===== src/rtl/irq_arbiter.sv =====
// irq_arbiter: fixed-priority interrupt controller sitting between the
// peripheral interrupt lines and the core's IRQ_REQ/IRQ_ADD inputs.
// Source events are latched as pending flags, gated by a software mask
// and the global I flag, and the lowest eligible index wins. Each service
// is sequenced with an irq_ack / reti handshake.
//
// Optional build macro: IRQ_NEST_EN
//   Defined   -> two-level nesting: a higher-priority source may preempt a
//                running service; served indices are kept on a depth-2 stack.
//   Undefined -> strictly non-nested operation.
module irq_arbiter #(
  parameter int              NSRC = 8,
  parameter logic [NSRC-1:0] EDGE = {NSRC{1'b1}}
) (
  input  logic            clk,
  input  logic            rst,
  input  logic [NSRC-1:0] src,
  input  logic            gie,
  input  logic            msk_we,
  input  logic [NSRC-1:0] msk_din,
  input  logic            irq_ack,
  input  logic            reti,
  output logic            IRQ_REQ,
  output logic [3:0]      IRQ_ADD,
  output logic [NSRC-1:0] msk,
  output logic [NSRC-1:0] pend
);

  localparam logic [1:0] S_IDLE    = 2'd0;
  localparam logic [1:0] S_REQ     = 2'd1;
  localparam logic [1:0] S_SERVICE = 2'd2;

  localparam logic [NSRC-1:0] L_ONE = NSRC'(1);

  logic [NSRC-1:0] r_src_d;
  logic [NSRC-1:0] r_pend;
  logic [NSRC-1:0] r_msk;
  logic [1:0]      r_state;
  logic [3:0]      r_win;
  logic            r_req;
  logic [3:0]      r_add;

  logic [NSRC-1:0] w_elig;
  logic            w_any;
  logic [3:0]      w_win;
  logic            w_ack;
  logic            w_win_on;
  logic [NSRC-1:0] w_set;
  logic [NSRC-1:0] w_clr;
  logic [NSRC-1:0] w_pend_nxt;
  logic [1:0]      w_ret_state;

`ifdef IRQ_NEST_EN
  logic [3:0] r_stk0;
  logic [3:0] r_stk1;
  logic [1:0] r_depth;
  logic [3:0] w_top;

  assign w_top       = (r_depth == 2'd2) ? r_stk1 : r_stk0;
  assign w_ret_state = (r_depth != 2'd0) ? S_SERVICE : S_IDLE;
`else
  assign w_ret_state = S_IDLE;
`endif

  assign w_elig   = r_pend & r_msk;
  assign w_any    = |w_elig;
  assign w_ack    = (r_state == S_REQ) && irq_ack;
  assign w_win_on = |(r_msk & (L_ONE << r_win));
  assign w_set    = src & ~r_src_d;
  assign w_clr    = w_ack ? (L_ONE << r_win) : '0;

  assign IRQ_REQ = r_req;
  assign IRQ_ADD = r_add;
  assign msk     = r_msk;
  assign pend    = r_pend;

  // Lowest set eligible index wins; scanning downwards leaves the lowest one.
  always_comb begin
    w_win = '0;
    for (int i = NSRC - 1; i >= 0; i--) begin
      if (w_elig[i]) w_win = 4'(i);
    end
  end

  // Next pending value: edge bits set-dominant over ack clear, level bits track src.
  always_comb begin
    w_pend_nxt = r_pend;
    for (int i = 0; i < NSRC; i++) begin
      if (EDGE[i]) w_pend_nxt[i] = w_set[i] | (r_pend[i] & ~w_clr[i]);
      else         w_pend_nxt[i] = src[i];
    end
  end

  // Source delay line for edge detect plus the pending flag register.
  always_ff @(posedge clk or negedge rst) begin
    if (!rst) begin
      r_src_d <= '0;
      r_pend  <= '0;
    end else begin
      r_src_d <= src;
      r_pend  <= w_pend_nxt;
    end
  end

  // Software mask register; new value is seen by arbitration one clk later.
  always_ff @(posedge clk or negedge rst) begin
    if (!rst) begin
      r_msk <= '0;
    end else if (msk_we) begin
      r_msk <= msk_din;
    end
  end

  // Request/service sequencer driving the registered request and vector.
  always_ff @(posedge clk or negedge rst) begin
    if (!rst) begin
      r_state <= S_IDLE;
      r_win   <= '0;
      r_req   <= 1'b0;
      r_add   <= '0;
`ifdef IRQ_NEST_EN
      r_stk0  <= '0;
      r_stk1  <= '0;
      r_depth <= '0;
`endif
    end else begin
      case (r_state)
        S_IDLE: begin
          if (gie && w_any) begin
            r_win   <= w_win;
            r_req   <= 1'b1;
            r_add   <= w_win + 4'd1;
            r_state <= S_REQ;
          end
        end
        S_REQ: begin
          if (irq_ack) begin
            r_req   <= 1'b0;
            r_add   <= '0;
            r_state <= S_SERVICE;
`ifdef IRQ_NEST_EN
            if (r_depth == 2'd0) r_stk0 <= r_win;
            else                 r_stk1 <= r_win;
            r_depth <= r_depth + 2'd1;
`endif
          end else if (!gie || !w_win_on) begin
            r_req   <= 1'b0;
            r_add   <= '0;
            r_state <= w_ret_state;
          end
        end
        S_SERVICE: begin
`ifdef IRQ_NEST_EN
          if (reti) begin
            r_depth <= r_depth - 2'd1;
            if (r_depth == 2'd1) r_state <= S_IDLE;
          end else if (gie && w_any && (r_depth != 2'd2) && (w_win < w_top)) begin
            r_win   <= w_win;
            r_req   <= 1'b1;
            r_add   <= w_win + 4'd1;
            r_state <= S_REQ;
          end
`else
          if (reti) r_state <= S_IDLE;
`endif
        end
        default: begin
          r_req   <= 1'b0;
          r_add   <= '0;
          r_state <= S_IDLE;
        end
      endcase
    end
  end

endmodule


===== config.mk =====
export PLATFORM = ihp-sg13g2
export DESIGN_NAME = irq_arbiter
export DESIGN_NICKNAME = d
export VERILOG_FILES = /design/src/rtl/irq_arbiter.sv
export SDC_FILE = /design/constraint.sdc
export NUM_CORES = 1
export LEC_CHECK = 0
export BUFFER_PORTS_ARGS = -buffer_cell sg13g2_buf_2
export CAP_MARGIN = 20
export CORE_ASPECT_RATIO = 1.25
export CORE_MARGIN = 25
export CORE_UTILIZATION = 53
export CTS_CLUSTER_DIAMETER = 100
export DETAILED_ROUTE_END_ITERATION = 10
export PLACE_DENSITY = 0.81
export SLEW_MARGIN = 25
export SYNTH_ARGS = -nofsm -noshare
export SYNTH_HDL_FRONTEND = slang
export SYNTH_SLANG_ARGS = --single-unit

===== constraint.sdc =====
create_clock -name clk -period 1.7 [get_ports clk]
set_clock_uncertainty 0.15 [all_clocks]
set_input_delay 0.085 -clock clk [delete_from_list [all_inputs] [get_ports clk]]
set_output_delay 0.085 -clock clk [all_outputs]
set_load 0.01 [all_outputs]

==> results of run 1 <==
==> report_power, final <==
group | internal (W) | total (W) | switching (W)
registers | 0.00123 | 0.00133 | 0.000101
logic | 0.000257 | 0.000463 | 0.000205
clock network | 0.000204 | 0.000399 | 0.000195
==> worst max-delay path: cells and delay by family, from the launching register on <==
| kind | cells | cell delay, ns |
|---|---|---|
| flops | 1 | 0.28 |
| simple gates | 2 | 0.33 |
| mux | 2 | 0.32 |
| compound gates | 1 | 0.12 |
==> state kept, by name, indices dropped and copies added, names as in the netlist <==
name     cells
msk          8
IRQ_ADD      4
r_state      2
r_win        3
IRQ_REQ      1
pend         8
r_src_d      8
==> kinds of logic after synthesis <==
| logic type | after synthesis | share of synthesized area [%] |
|---|---|---|
| mux | 14 | 9.686 |
| compound gates | 41 | 15.07 |
| buf+inv | 15 | 3.592 |
| flops | 34 | 58.89 |
| simple gates | 39 | 12.77 |
==> cell usage in the layout (no fill, tap or decap) <==
cell            n
mux4_1          1
inv_1          19
nand3b_1        1
or2_1           2
or4_1           1
and2_1          6
nand2b_1        7
buf_4           9
a22oi_1         6
nand2b_2        1
buf_1           3
dfrbpq_1       34
nor2b_2         1
nand3_1         1
nand2_2         1
mux2_1         13
nor2b_1         2
nand4_1         3
buf_2          43
nor4_1          1
a21oi_1         3
nor3_1          1
a221oi_1        2
nand2_1        11
dlygate4sd3_1  24
o21ai_1        21
a21o_1          9
==> layout make-up <==
cell class	instances	area (sq um)
fill	224	1379
inverter	13	70.76
clock inverter	6	32.66
sequential	34	1666
multi-input combinational	94	1061
clock buffer	9	130.6
timing repair buffer	70	803.8
==> metal layers <==
metal   vias to the layer above  global-route usage, %
Metal3                       56                  7.574
Metal2                      641                  17.59
Metal4                        0                      0
Metal1                      695                      -
Metal5                        -                      0
==> final timing paths <==
check,cells after the start,startpoint,endpoint,slack [ns]
max in group asynchronous,4,rst,msk[1],0.61
worst min register to register,1,r_src_d[3],pend[3],0.12
min in group asynchronous,2,rst,pend[0],0.32
worst max register to register,5,r_win[1],IRQ_ADD[0],0.38
worst max-delay path,5,r_win[1],IRQ_ADD[0],0.38
worst min-delay path,4,gie,r_state[0],0.06
==> cells in the mapped netlist (2+ instances only) <==
cell type  number  area (sq um)
a21o_1          9         114.3
a21oi_1         3         27.22
a221oi_1        2         29.03
a22oi_1         6         65.09
and2_1          6         54.43
dfrbpq_1       34          1666
inv_1          13         70.76
mux2_1         13         235.9
nand2_1        11         79.83
nand2b_1        7         63.50
nand4_1         3         32.66
nor2b_1         2         18.14
o21ai_1        21         190.5
or2_1           2         18.14
==> metrics by stage <==
step                      cell area, sq um  util [%]  instances  power (W)  hold WS, ns
final                                 3765     73.19        226   0.002191      0.06086
after global routing                  3765     73.19        226   0.002292      0.04897
after CTS                             3749     72.87        225   0.002195    0.0005411
after detailed placement              3210     62.40        187   0.001756      0.03412
after global placement                3210     62.40        187   0.001735      0.03258
after floorplan                       2829         -        143   0.001605     -0.03277
==> repair_timing <==
action / 4_1_cts / 5_1_grt
endpoints found under the hold margin: 32 / 1
hold buffers: 23 / 1
setup endpoints to repair: 0 / 0
==> results.txt, run 1 <==
Status: finished, final reports clean
Syn nets: 165
Ant diodes: 0
Syn Area/Cell: 19.78 sq um
Worst Path Max Fanout: 7
Gr ovfl total: 0
Clock Root Buffer: buf_4
Taps Inserted: 0
Netlist Area Pre-Place: 2829 sq um
Core area: 5144 sq um
Gr usage total: 5.969%
DR vias: 1392
Detail Route Antenna Nets: 0
IO Pins: 43
Vias in the first global route: 1417
Maximum clock frequency: 757.7 MHz
Initial antenna violation count: 0
CP arrival: 1.27 ns
HP Class: in2reg
Wirelength per Cell: 27.78 microns
Most used DFF post-synth: dfrbpq_1
PD cells: 582.0 nW/um^2
Die Ht: 131.7 microns
Post-Place Worst Slack: 0.4278 ns
Register area share after synthesis: 58.89%
Area of the die: 15190 sq um
Final setup violating endpoints: 0
TNS Setup: 0 ns
1st-iter DRT viols: 129
Leak: 116.6 nW
Initial Util: 54.99%
Post-CTS Setup Repair Bufs: 0
Area growth syn-to-layout: 33.10%
Vias/cell: 6.159
CP max-delay cell: dfrbpq_1
RSZ-0062 raised after global routing: false
# resized after CTS: 0
Detailed Route WL: 6278 microns
Clock Latency Late Sink: 0.22 ns
Clk buf depth: 2
Htree depth: 3
Hold Vio Cnt, Final: 0
Max-slew violations: 0
Crit path launch type: flip-flop
Setup ws final: 0.3802 ns
Worst vdd ir: 0.004903 V
CP peak stage delay: 0.28 ns
Pins over their fanout limit: 0
# rows: 21
Highest metal used: Metal4
Metal2 Routed Length: 3619 microns
Metal4 routed WL: 382 microns
DRC viols: 0
Total Nets Final: 244
Clk slew on worst S/H paths: 0.05 ns
Crit share post-route: 77.63%
Ratio of cells with drive above 1 in the final layout: 24.34%
Register bit total from synthesis: 34
Max Cap Viol: 0
Metal3 wire length: 2276 microns
Global-route wire length before repair: 9957 microns
Yosys cell types: 25
Ys Warns: 1
DR pass1 iterations: 4
Clock tree from TritonCTS: done
Total CTS buffers: 9
CP Class: reg2reg
CP required: 1.65 ns
Dpl hpwl: 4819 microns
Slew headroom: 90.10%
Crit end category: flip-flop
Largest net degree at the start of global routing: 9
Worst-margin pin slew: 0.2481 ns
Post-layout min period: 1.320 ns
Cell count after synthesis: 143
DIE WIDTH: 115.3 microns
GPL Wtd Cong: 0.4703
Clk sink count: 34
IO Port Bufs: 42
Cell breakdown of the critical path: mux2_1 > mux4_1 > nand4_1 > nand2_2 > a21o_1
Note: power is estimated with default switching activity, not from simulation.
==> inputs of run 2 (changes only) <==
- ABC_AREA: unset -> 1
- CORE_UTILIZATION: 53 -> 48
- PLACE_DENSITY: 0.81 -> 0.77
- clock period: 1.7 -> 1.2 ns (I/O delays scaled with it)
==> run 2 against run 1 <==
Synthesized cell count increased by 17%. Global-route usage decreased by 0.26 points. Sequential power increased by 41%. Final area increased by 11%. Sequential share of layout area decreased by 3.5 points. Die area increased by 7.1%. Highest routed layer unchanged.
==> results.txt, run 2 <==
Metal2 Routed Length: 3980 microns (+10%)
Post-synth top area share: 58.03% (-0.86 points)
Area growth syn-to-layout: 45.07%
CP required: 1.16 ns (-0.49 ns)
PD cells: 779.8 nW/um^2 (+34%)
Core area: 5708 sq um (+11%)
DIE WIDTH: 119.2 microns (+3.3%)
Dpl hpwl: 4447 microns (-7.7%)
Clk slew on worst S/H paths: 0.04 ns (about the same)
RSZ-0062 raised after global routing: true
DR vias: 1522 (+9.3%)
Maximum clock frequency: 856.0 MHz (+13%)
Clk sink count: 34 (unchanged)
GPL Wtd Cong: 0.5132 (+9.1%)
CP peak stage delay: 0.20 ns (-0.08 ns)
Crit share post-route: 97.35% (+20 points)
Global-route wire length before repair: 9748 microns (-2.1%)
Gr usage total: 5.707% (-0.26 points)
Syn Area/Cell: 17.19 sq um (-13%)
Final std cells w/o fill: 284 (+26%)
Ratio of cells with drive above 1 in the final layout: 34.86% (+11 points)
Clock Root Buffer: buf_4
Placed insts: 223 (+19%)
Final setup violating endpoints: 0 (unchanged)
Yosys cell types: 18 (-28%)
Crit end category: flip-flop
Worst Path Max Fanout: 3 (-4)
Max Cap Viol: 0 (unchanged)
Vias in the first global route: 1499 (+5.8%)
Hold Vio Cnt, Final: 0 (unchanged)
Cell breakdown of the critical path: nand2_2 > nand2_2 > nor2_2 > nand2_2 > nand3_1 > nor2_2 > buf_1 > and2_1 > nand2_1 > nand2_1
Utilization after layout: 72.95% (-0.24 points)
Netlist Area Pre-Place: 2870 sq um (+1.5%)
Setup ws final: 0.03178 ns (-0.3484 ns)
Clk buf depth: 2 (unchanged)
DR pass1 iterations: 4 (unchanged)
Largest net degree at the start of global routing: 9 (unchanged)
Most common cell in the netlist: dfrbpq_1
# rows: 22 (+4.8%)
Commonest non-fill, non-tap cell in the layout: buf_2
HP Class: reg2reg
Vias/cell: 5.359 (-13%)
Ys Warns: 1 (unchanged)
Taps Inserted: 0 (unchanged)
Worst vdd ir: 0.007524 V (+53%)
CP Class: reg2reg
Crit path launch type: flip-flop
Initial antenna violation count: 0 (unchanged)
Top cells by area, synth: dfrbpq_1 58%, nand2_1 8.3%, o21ai_1 6.0%, nand2_2 5.3%, mux2_1 5.1%
Dominant cell type by area after synthesis: dfrbpq_1
Cell count after synthesis: 167 (+17%)
Total CTS buffers: 9 (unchanged)
Commonest cells after routing, fill and taps aside: 45 x buf_2, 32 x buf_1, 31 x nand2_1, 28 x dlygate4sd3_1, 23 x inv_1
CP arrival: 1.13 ns (-0.14 ns)
Wirelength per Cell: 23.97 microns (-14%)
CP max-delay cell: dfrbpq_2
Register area share after synthesis: 58.03% (-0.86 points)
Post-layout min period: 1.168 ns (-0.1516 ns)
Clock Latency Late Sink: 0.23 ns (about the same)
DRC viols: 0 (unchanged)
Detailed Route WL: 6808 microns (+8.4%)
IO Port Bufs: 42 (unchanged)
Leak: 129.7 nW (+11%)
Status: finished, final reports clean
Initial Util: 50.29% (-4.7 points)
Clock tree from TritonCTS: done
Register bit total from synthesis: 34 (unchanged)
1st-iter DRT viols: 104 (-19%)
IO Pins: 43 (unchanged)
Area of the die: 16260 sq um (+7.1%)
Metal4 routed WL: 268 microns (-30%)
Worst-margin pin slew: 0.2197 ns (-0.02843 ns)
Syn nets: 189 (+15%)
Total Nets Final: 302 (+24%)
Die Ht: 136.5 microns (+3.6%)
Metal3 wire length: 2559 microns (+12%)
Most used DFF post-synth: dfrbpq_1
Pins over their fanout limit: 0 (unchanged)
Max-slew violations: 0 (unchanged)
Ant diodes: 0 (unchanged)
Htree depth: 3 (unchanged)
Fillcell total: 262 (+17%)
Post-Place Worst Slack: 0.02225 ns (-0.4056 ns)
Detail Route Antenna Nets: 0 (unchanged)
Gr ovfl total: 0 (unchanged)
Slew headroom: 91.24% (+1.1 points)
Most common cell on crit path: nand2_2
Synth cell count leaders: 34 x dfrbpq_1, 33 x nand2_1, 19 x o21ai_1, 17 x inv_1, 14 x nand2_2
## run 2: changes by cell type in the layout (fill, tap and decap cells not counted), moves of 5 or more
cell      delta
nor2_2       +5
nand3_1     +12
buf_1       +29
dfrbpq_1    -18
nand2_2     +15
dfrbpq_2    +18
a21o_1       -9
and2_1       -5
a22oi_1      -6
nand2_1     +20
nand2b_1     -5
mux2_1       -5
## run 2: path summary, 6_finish.rpt
check / depth (start not counted) / slack, ns / start / to
worst max-delay path: 10 / 0.03 / pend[5] / IRQ_ADD[1]
worst min-delay path: 1 / 0.11 / r_src_d[6] / pend[6]
worst max register to register: 10 / 0.03 / pend[5] / IRQ_ADD[1]
worst min register to register: 1 / 0.11 / r_src_d[6] / pend[6]
max in group asynchronous: 4 / 0.27 / rst / msk[6]
min in group asynchronous: 2 / 0.29 / rst / r_win[0]
## run 2: cell families (layout without fill, tap and decap cells)
group / after synthesis / after routing / share of synthesized area [%]
flip-flops: 34 / 34 / 58.03
AO/OA/AOI/OAI: 22 / 22 / 6.953
buffers and inverters: 25 / 142 / 6.005
AND/OR/NAND/NOR: 78 / 78 / 23.96
multiplexers: 8 / 8 / 5.057
## run 2: per-layer routing
layer | share of wire, % | global-route usage, %
Metal3 | 38 | 8.012
Metal4 | 3.9 | 0
Metal5 | 0 | 0
Metal2 | 58 | 15.85
## run 2: critical path: cells and delay by family (launching register included)
| family | cells | cell delay [ns] |
|---|---|---|
| AND/OR/NAND/NOR | 9 | 0.59 |
| flip-flops | 1 | 0.20 |
| buffers and inverters | 1 | 0.10 |
## run 2: layout make-up
cell class | count | area, sq um | area share (%)
timing repair buffer | 107 | 1136 | 27.28
clock buffer | 9 | 130.6 | 3.137
multi-input combinational | 108 | 1049 | 25.19
clock inverter | 6 | 32.66 | 0.7843
inverter | 20 | 117.9 | 2.832
sequential | 34 | 1698 | 40.78
## run 2: repair_timing
action / 4_1_cts / 5_1_grt
endpoints found under the setup margin: 2 / 9
gates resized for setup: 0 / 25
setup buffers: 2 / 16
pin swaps: 1 / 13
hold buffers: 27 / 1
hold endpoints to repair: 30 / 1
## run 2: stage by stage
step                      TNS (ns)  instance area, sq um  hold WS [ns]  total power (W)
after floorplan                  0                  2870      -0.05777         0.002232
after global placement           0                  3344      0.006404         0.002473
after detailed placement         0                  3344      0.007032         0.002491
after CTS                        0                  3963      0.005792         0.003131
after global routing      -0.06545                  4164        0.1193         0.003422
final                            0                  4164        0.1106         0.003247
## run 2: report_power, final
group          internal, W  total, W  switching, W
Combinational     0.000385  0.000810      0.000425
Clock             0.000289  0.000572      0.000283
Sequential         0.00175   0.00187      0.000113
Total              0.00243   0.00325      0.000821
==> inputs of run 3 (changes only) <==
- SETUP_SLACK_MARGIN: unset -> 0.5
==> run 3 against run 2 <==
The flow now finishes with violations (hold timing). Combinational power rose by 51%. Maximum frequency is 2.2% lower. Via count is 11% higher. Global-route usage rose by 0.95 points. Worst setup slack lost 0.026 ns. Wire length rose by 20%.
==> results.txt, run 3 (synthesis results as in run 2) <==
Htree depth: 3 (unchanged)
RSZ-0062 raised after global routing: true
IO Port Bufs: 42 (unchanged)
Worst Path Max Fanout: 8 (+5)
1st-iter DRT viols: 146 (+40%)
TNS Setup: 0 ns (unchanged)
Ratio of cells with drive above 1 in the final layout: 46.46% (+12 points)
Commonest non-fill, non-tap cell in the layout: buf_2
Area growth syn-to-layout: 64.79%
Crit path launch type: flip-flop
DR pass1 iterations: 4 (unchanged)
Clk sink count: 34 (unchanged)
Most common cell on crit path: nand2_2
Taps Inserted: 0 (unchanged)
Post-layout min period: 1.194 ns (+0.02617 ns)
PD cells: 781.6 nW/um^2 (+0.22%)
Maximum clock frequency: 837.2 MHz (-2.2%)
Vias in the first global route: 1648 (+9.9%)
Detail Route Antenna Nets: 0 (unchanged)
Multi-input logic area: 1087 sq um (+3.6%)
Ant diodes: 0 (unchanged)
Commonest cells after routing, fill and taps aside: 37 x buf_2, 34 x buf_8, 31 x buf_1, 25 x nand2_2, 22 x nand2_1
Register area: 1704 sq um (+0.32%)
Final setup violating endpoints: 0 (unchanged)
Fillcell total: 211 (-19%)
Global-route wire length before repair: 11250 microns (+15%)
GPL Wtd Cong: 0.4972 (-3.1%)
Detailed Route WL: 8140 microns (+20%)
Area of the die: 16260 sq um (unchanged)
Worst-margin pin slew: 0.2174 ns (-0.002270 ns)
Worst vdd ir: 0.01011 V (+34%)
IO Pins: 43 (unchanged)
Wirelength per Cell: 27.41 microns (+14%)
Clock power share: 15.6% (-2.0 points)
Clk buf depth: 2 (unchanged)
CP max-delay cell: dfrbpq_2
DIE WIDTH: 119.2 microns (unchanged)
Gr usage total: 6.658% (+0.95 points)
Critical path's top delay family: simple AND/OR/NAND/NOR gates
CP arrival: 1.15 ns (+0.02 ns)
Internal power: 0.002722 W (+12%)
Clk slew on worst S/H paths: 0.04 ns (about the same)
DRC viols: 0 (unchanged)
Max Cap Viol: 0 (unchanged)
DR vias: 1696 (+11%)
Clock Latency Late Sink: 0.22 ns (about the same)
Net Sw Frac: 26.37% (+1.1 points)
Worst hold slack: -0.03914 ns (-0.1497 ns)
Comb power frac: 33.0% (+8.1 points)
Pins over their fanout limit: 0 (unchanged)
Clock tree from TritonCTS: done
Cell breakdown of the critical path: nor2_2 > nand3_1 > nand2_2 > nor2_2 > nand2_2 > nand2_2 > nand2_2 > nand3_1 > nand2_1
Hold buffers post-CTS: 18 (-33%)
Vias/cell: 5.710 (+6.6%)
CP Class: reg2reg
Net Switching: 0.0009751 W (+19%)
Initial antenna violation count: 0 (unchanged)
Flop pwr share: 51.3% (-6.1 points)
Status: finished with violations
Max-slew violations: 0 (unchanged)
Dpl hpwl: 4426 microns (-0.47%)
Largest net degree at the start of global routing: 9 (unchanged)
Crit share post-route: 99.53% (+2.2 points)
CP required: 1.16 ns (about the same)
CP peak stage delay: 0.24 ns (+0.04 ns)
# rows: 22 (unchanged)
Leak: 112.2 nW (-14%)
Failing checks: hold timing
Gr ovfl total: 0 (unchanged)
Crit end category: flip-flop
Die Ht: 136.5 microns (unchanged)
Initial Util: 50.29% (unchanged)
Crit path buffers/inverters: 0 (-1)
Hold Vio Cnt, Final: 11 (+11)
Slew headroom: 91.33% (about the same)
Total Nets Final: 314 (+4.0%)
Core area: 5708 sq um (unchanged)
Clock Root Buffer: buf_4
HP Class: in2async
Total CTS buffers: 9 (unchanged)
## run 3: changes by cell type in the layout (fill, tap and decap cells not counted), sizes merged
cell         before  now
dlygate4sd3      28   17
dlygate4sd2       0    1
buf              88  111
## run 3: metal layers
| layer | global-route usage, % | routed length (microns) | share of wire (%) | vias up |
|---|---|---|---|---|
| Metal2 | 18.41 | 4552 | 56 | 781 |
| Metal5 | 0 | 0 | 0 | - |
| Metal3 | 8.788 | 2953 | 36 | 81 |
| Metal4 | 0.8326 | 633 | 7.8 | 0 |
| Metal1 | - | - | - | 834 |
## run 3: final timing paths
check / from / endpoint / slack (ns) / depth (start not counted)
setup / recovery: r_win[0] / r_state[1] / 0.006 / 9
hold / removal: rst / r_src_d[3] / -0.04 / 2
setup reg to reg: r_win[0] / r_state[1] / 0.006 / 9
hold reg to reg: r_src_d[1] / pend[1] / 0.12 / 1
max in group asynchronous: rst / pend[3] / 0.69 / 2
min in group clk: msk_we / msk[2] / -0.01 / 2
## run 3: repair_timing
action	4_1_cts	5_1_grt
setup buffers	29	11
endpoints found under the setup margin	39	42
hold endpoints to repair	34	16
pin swaps	22	12
gates resized for setup	41	33
## run 3: power groups by stage
stage | registers (W) | logic [W] | clock network, W
final | 0.00190 | 0.00122 | 0.000578
after global routing | 0.00191 | 0.00131 | 0.000655
after CTS | 0.00187 | 0.000955 | 0.000581
after detailed placement | 0.00188 | 0.000631 | 0
after global placement | 0.00188 | 0.000623 | 0
after floorplan | 0.00186 | 0.000446 | 0
## run 3: area by class of cell
type | count | share of cell area [%]
flip-flops and latches | 34 | 36.02
repair buffers | 119 | 34.83
multi-input cells | 108 | 22.98
clock buffers | 10 | 2.915
inverters | 20 | 2.570
clock inverters | 6 | 0.6904
## run 3: metrics by stage
| stage | cells | util [%] | worst slack (ns) | cell area [sq um] | total power (W) |
|---|---|---|---|---|---|
| finish | 297 | 82.87 | 0.005610 | 4730 | 0.003697 |
| global route | 297 | 82.87 | -0.05923 | 4730 | 0.003880 |
| global placement | 223 | 59.50 | 0.05040 | 3397 | 0.002504 |
| detailed placement | 223 | 59.50 | 0.06180 | 3397 | 0.002514 |
| floorplan | 167 | - | 0.1204 | 2943 | 0.002311 |
| CTS | 286 | 77.30 | 0.1029 | 4413 | 0.003411 |
